--- src/rtl/fetch_redirect.sv ---
// rtl/fetch_redirect.sv - fetch-stage PC generator with branch redirect and stale-fetch drain
// A redirect that arrives while a request is outstanding parks its target until the stale response returns.
module fetch_redirect #(
   parameter int                ADDR_W     = 32,
   parameter logic [ADDR_W-1:0] RESET_PC   = '0,
   parameter int                INC        = 4,
   parameter int                ALIGN_BITS = 2
) (
   input  logic              clk,
   input  logic              reset,
   input  logic              pcSrc,
   input  logic [ADDR_W-1:0] branchTarget,
   input  logic              stallF,
   input  logic              imemReady,
   output logic              imemReq,
   output logic [ADDR_W-1:0] imemAddr,
   output logic [ADDR_W-1:0] pcF,
   output logic [ADDR_W-1:0] pcPlus4F,
   output logic              instrValidF,
   output logic              flushD,
   output logic              flushE,
   output logic              redirectPending,
   output logic              alignErr,
   output logic [15:0]       branchCount
);

   typedef enum logic {FETCH, DRAIN} stateT;

   localparam logic [ADDR_W-1:0] INC_V    = ADDR_W'(INC);
   localparam logic [ADDR_W-1:0] LOW_MASK = ADDR_W'((64'd1 << ALIGN_BITS) - 64'd1);

   stateT             state;
   logic [ADDR_W-1:0] pendingTarget;
   logic [ADDR_W-1:0] target;
   logic              misaligned;

   assign target     = branchTarget & ~LOW_MASK;
   assign misaligned = |(branchTarget & LOW_MASK);

   assign imemReq         = ~reset;
   assign imemAddr        = pcF;
   assign pcPlus4F        = pcF + INC_V;
   assign flushD          = pcSrc & ~reset;
   assign flushE          = pcSrc & ~reset;
   assign redirectPending = ~reset & (state == DRAIN);
   assign instrValidF     = ~reset & (state == FETCH) & imemReady & ~stallF & ~pcSrc;

   always_ff @(posedge clk) begin
      if (reset) begin
         pcF           <= RESET_PC;
         state         <= FETCH;
         pendingTarget <= '0;
         alignErr      <= 1'b0;
         branchCount   <= 16'd0;
      end else begin
         if (pcSrc && misaligned)
            alignErr <= 1'b1;
         if (pcSrc && branchCount != 16'hFFFF)
            branchCount <= branchCount + 16'd1;

         case (state)
            FETCH: begin
               if (pcSrc && imemReady) begin
                  pcF <= target;
               end else if (pcSrc) begin
                  // The outstanding request cannot be withdrawn; wait for its response.
                  pendingTarget <= target;
                  state         <= DRAIN;
               end else if (imemReady && !stallF) begin
                  pcF <= pcF + INC_V;
               end
            end
            DRAIN: begin
               if (pcSrc && imemReady) begin
                  pcF   <= target;
                  state <= FETCH;
               end else if (pcSrc) begin
                  pendingTarget <= target;
               end else if (imemReady) begin
                  pcF   <= pendingTarget;
                  state <= FETCH;
               end
            end
            default: state <= FETCH;
         endcase
      end
   end

endmodule

--- config.mk ---
export PLATFORM = ihp-sg13g2
export DESIGN_NAME = fetch_redirect
export DESIGN_NICKNAME = d
export VERILOG_FILES = /design/src/rtl/fetch_redirect.sv
export SDC_FILE = /design/constraint.sdc
export NUM_CORES = 1
export LEC_CHECK = 0
export BUFFER_PORTS_ARGS = -buffer_cell sg13g2_buf_4
export CAP_MARGIN = 20
export CORE_MARGIN = 18
export CORE_UTILIZATION = 25
export DETAILED_ROUTE_END_ITERATION = 7
export PLACE_DENSITY = 0.5
export SYNTH_ARGS = -nofsm -noshare
export SYNTH_HDL_FRONTEND = slang
export SYNTH_SLANG_ARGS = --single-unit
--- constraint.sdc ---
create_clock -name clk -period 2.1 [get_ports clk]
set_clock_uncertainty 0.15 [all_clocks]
set_input_delay 0.525 -clock clk [delete_from_list [all_inputs] [get_ports clk]]
set_output_delay 0.525 -clock clk [all_outputs]
set_load 0.1 [all_outputs]
==> flow_metrics.py <==
metrics = {
    "timing": {
        "setup_tns_ns": -0.573,
        "rsz0062_at_grt": "yes",
        "min_period_over_period_pct": 104,
        "slew_viol_final": 0,
        "fin_crit_ns": 2.18,
        "drv_fanout": 1,
        "final.setup.worst_slack_ns": -0.0788,
        "final-setup-viol-count": 13,
        "hold_viol_final": 0,
        "clock.fmax_mhz": 459,
        "relSlewSlack_pct": 80.4,
        "tightest_slew_ns": 0.492,
    },
    "clock_network": {
        "clk_pin_slew_ns": 0.03,
        "cts_tree": "done",
        "clk_latency_ns": 0.30,
        "cts_inserted_buffers": 17,
        "clockRootBuffer": "buf_8",
        "cts.sinks": 78,
        "cts_buffer_depth": 2,
        "htreeDepth": 4,
    },
    "placed_design": {
        "io_buffers": 148,
        "hpwl_mm": 21.6,
        "routabilityCongestion": 0.510,
    },
    "floorplan": {
        "dieArea_sq_um": 52200,
        "ios": 155,
        "start_util_pct": 25.5,
        "taps": 0,
        "die_w_um": 228,
        "row_count": 50,
        "core_sq_um": 36300,
        "die-height_um": 228,
    },
    "drt": {
        "wl_per_cell_um": 27.5,
        "drtIter0Drc": 193,
        "drc": 0,
        "ant_nets": 0,
        "dr.pass1.iters": 4,
        "via_per_inst": 5.31,
        "wirelength_mm": 26.4,
        "num_vias": 5099,
    },
    "worst_setup_path": {
        "cp_max_fo": 4,
        "slowest_stage": "dfrbpq_2",
        "worstPathArrival_ns": 1.50,
        "path_cells": "nand4_1 > buf_2 > nor3_2 > nand4_1 > buf_2 > nor2_2 > xnor2_1 > buf_8",
        "worstPathRequired_ns": 1.42,
        "end_kind": "output pin",
        "cp-start-kind": "flop",
        "crit_buf_inv": 3,
        "crit_type": "reg -> out",
        "path_delay_family": "simple AND/OR/NAND/NOR gates",
        "critPathMaxStageDelay_ns": 0.18,
    },
    "layout": {
        "drive_above_1_share_pct": 23.8,
        "insertedDiodeCount": 0,
        "nets": 984,
        "area_growth_pct": 45.4,
        "final_util_pct": 37.1,
    },
    "power": {
        "ir_drop_uv": 28800,
        "p_total_w": 0.00484,
        "p_leak_nw": 1510,
        "power_density_nw_per_um2": 360,
    },
    "flow_run": {
        "cap_violations": 0,
    },
    "global_route": {
        "grt_pass1_vias": 5443,
        "grt_max_degree": 17,
        "overflow": 0,
        "grt_first_pass_wirelength_mm": 39.2,
        "antenna_found_initial": 0,
        "grtUsageTotal_pct": 6.82,
    },
    "yosys": {
        "avgSynthCellArea_sq_um": 13.9,
        "synthCells": 667,
        "ys_seq_area_share_pct": 41.3,
        "ys_ff_latch": 78,
        "yosys_warnings": 1,
        "synth_cell_types": 34,
        "synth_area_sq_um": 9260,
    },
    "min_path": {
        "hold_path_class": "reg -> reg",
    },
    "run_status": {
        "violations": "max-fanout violations, negative setup slack",
        "status": "finished with violations",
    },
}
logic make-up (layout without fill, tap and decap cells):
logic type	count (synthesis)	after routing	synth area share, %
buffers and inverters	131	342	10.1
muxes	11	11	2.16
and+or+nand+nor	266	266	25.8
DFF	78	78	41.3
other	2	84	0.157
xor gates and xnor gates	34	34	5.33
AOI/OAI and AO/OA	145	145	15.2
through the flow:
stage / worst slack (ns) / instances / area (sq um) / hold WS, ns
final: -0.0788 / 960 / 13500 / 0.146
after global routing: -0.238 / 960 / 13500 / 0.169
after CTS: -0.129 / 948 / 13300 / 0.149
after detailed placement: 0.0774 / 898 / 12000 / 0.141
after global placement: 0.0879 / 898 / 12000 / 0.137
after floorplan: -0.432 / 749 / 9990 / 0.125
worst register-to-register path: cells and delay by family (launching register included):
| kind | cells | stage delay (ns) |
|---|---|---|
| multiplexers | 1 | 0.17 |
| flip-flops | 1 | 0.25 |
| AND/OR/NAND/NOR | 4 | 0.87 |
path summary, 6_finish.rpt:
check	start	endpoint	slack, ns	depth (start not counted)
hold reg to reg	pendingTarget[21]	pendingTarget[21]	0.15	2
hold / removal	pendingTarget[21]	pendingTarget[21]	0.15	2
setup / recovery	imemAddr[2]	pcPlus4F[28]	-0.08	8
setup reg to reg	branchCount[4]	branchCount[14]	0.54	5
cells in the mapped netlist:
library cell   n  area (sq um)
a21o_1         7          88.9
a21oi_1       73           662
a221oi_1       9           131
a22oi_1       10           108
and2_1         7          63.5
and3_1         3          38.1
and4_1        10           145
buf_1         80           581
buf_2          5          45.4
buf_4          4          58.1
buf_8          1          23.6
dfrbpq_1      78          3820
inv_1         41           223
mux2_1        11           200
nand2_1       95           689
nand2b_1      15           136
nand3_1       27           245
nand3b_1       5          63.5
nand4_1       29           316
nor2_1        36           261
nor2b_1        4          36.3
nor3_1        16           145
nor3_2         1          16.3
nor4_1         4          43.5
nor4_2         2          43.5
o21ai_1       46           417
or2_1          4          36.3
or3_1          5          63.5
or4_1          2          29.0
or4_2          1          16.3
tiehi          1          7.26
tielo          1          7.26
xnor2_1       31           450
xor2_1         3          43.5
sequential cells by signal, summed over array words and instances (netlist names):
| name | cells |
|---|---|
| pendingTarget | 30 |
| state | 1 |
| branchCount | 16 |
| alignErr | 1 |
| imemAddr | 30 |
cell usage in the layout (no fill, tap or decap), types with 27 or more instances in the layout:
cell and instances:
nor2_1 32, buf_8 28, a21oi_1 73, tiehi 78, nand3_1 27, nand2_1 92, xnor2_1 31, o21ai_1 46
inv_1 43, buf_4 131, nand4_1 29, buf_1 108, dfrbpq_1 55
power breakdown:
group          internal (W)  switching (W)  total (W)
sequential          0.00210      0.0000338    0.00214
clock               0.00121       0.000543    0.00176
combinational      0.000267       0.000681   0.000949
total               0.00358        0.00126    0.00484
per-layer routing:
layer	share of wire (%)	track usage [%]	vias to the layer above	wire length, um
Metal2	52	16.1	2273	13800
Metal3	47	11.6	33	12500
Metal5	0	0	-	0
Metal4	0.56	0	0	147
Metal1	-	-	2793	-
layout make-up:
class | instances | area [sq um]
clock buffers | 30 | 844
clock inverters | 2 | 10.9
fillers | 2399 | 22800
inverters | 41 | 223
multi-input cells | 456 | 4530
flip-flops and latches | 78 | 3860
tie cells | 84 | 610
repair buffers | 269 | 3370
what timing repair did:
action                                  in CTS  in global routing
hold buffers                                 0                  0
setup buffers                               18                 13
gates resized for setup                     35                 21
endpoints found under the setup margin      24                 25
pin swaps                                   16                 17
Power figures use the tool's default switching activity.
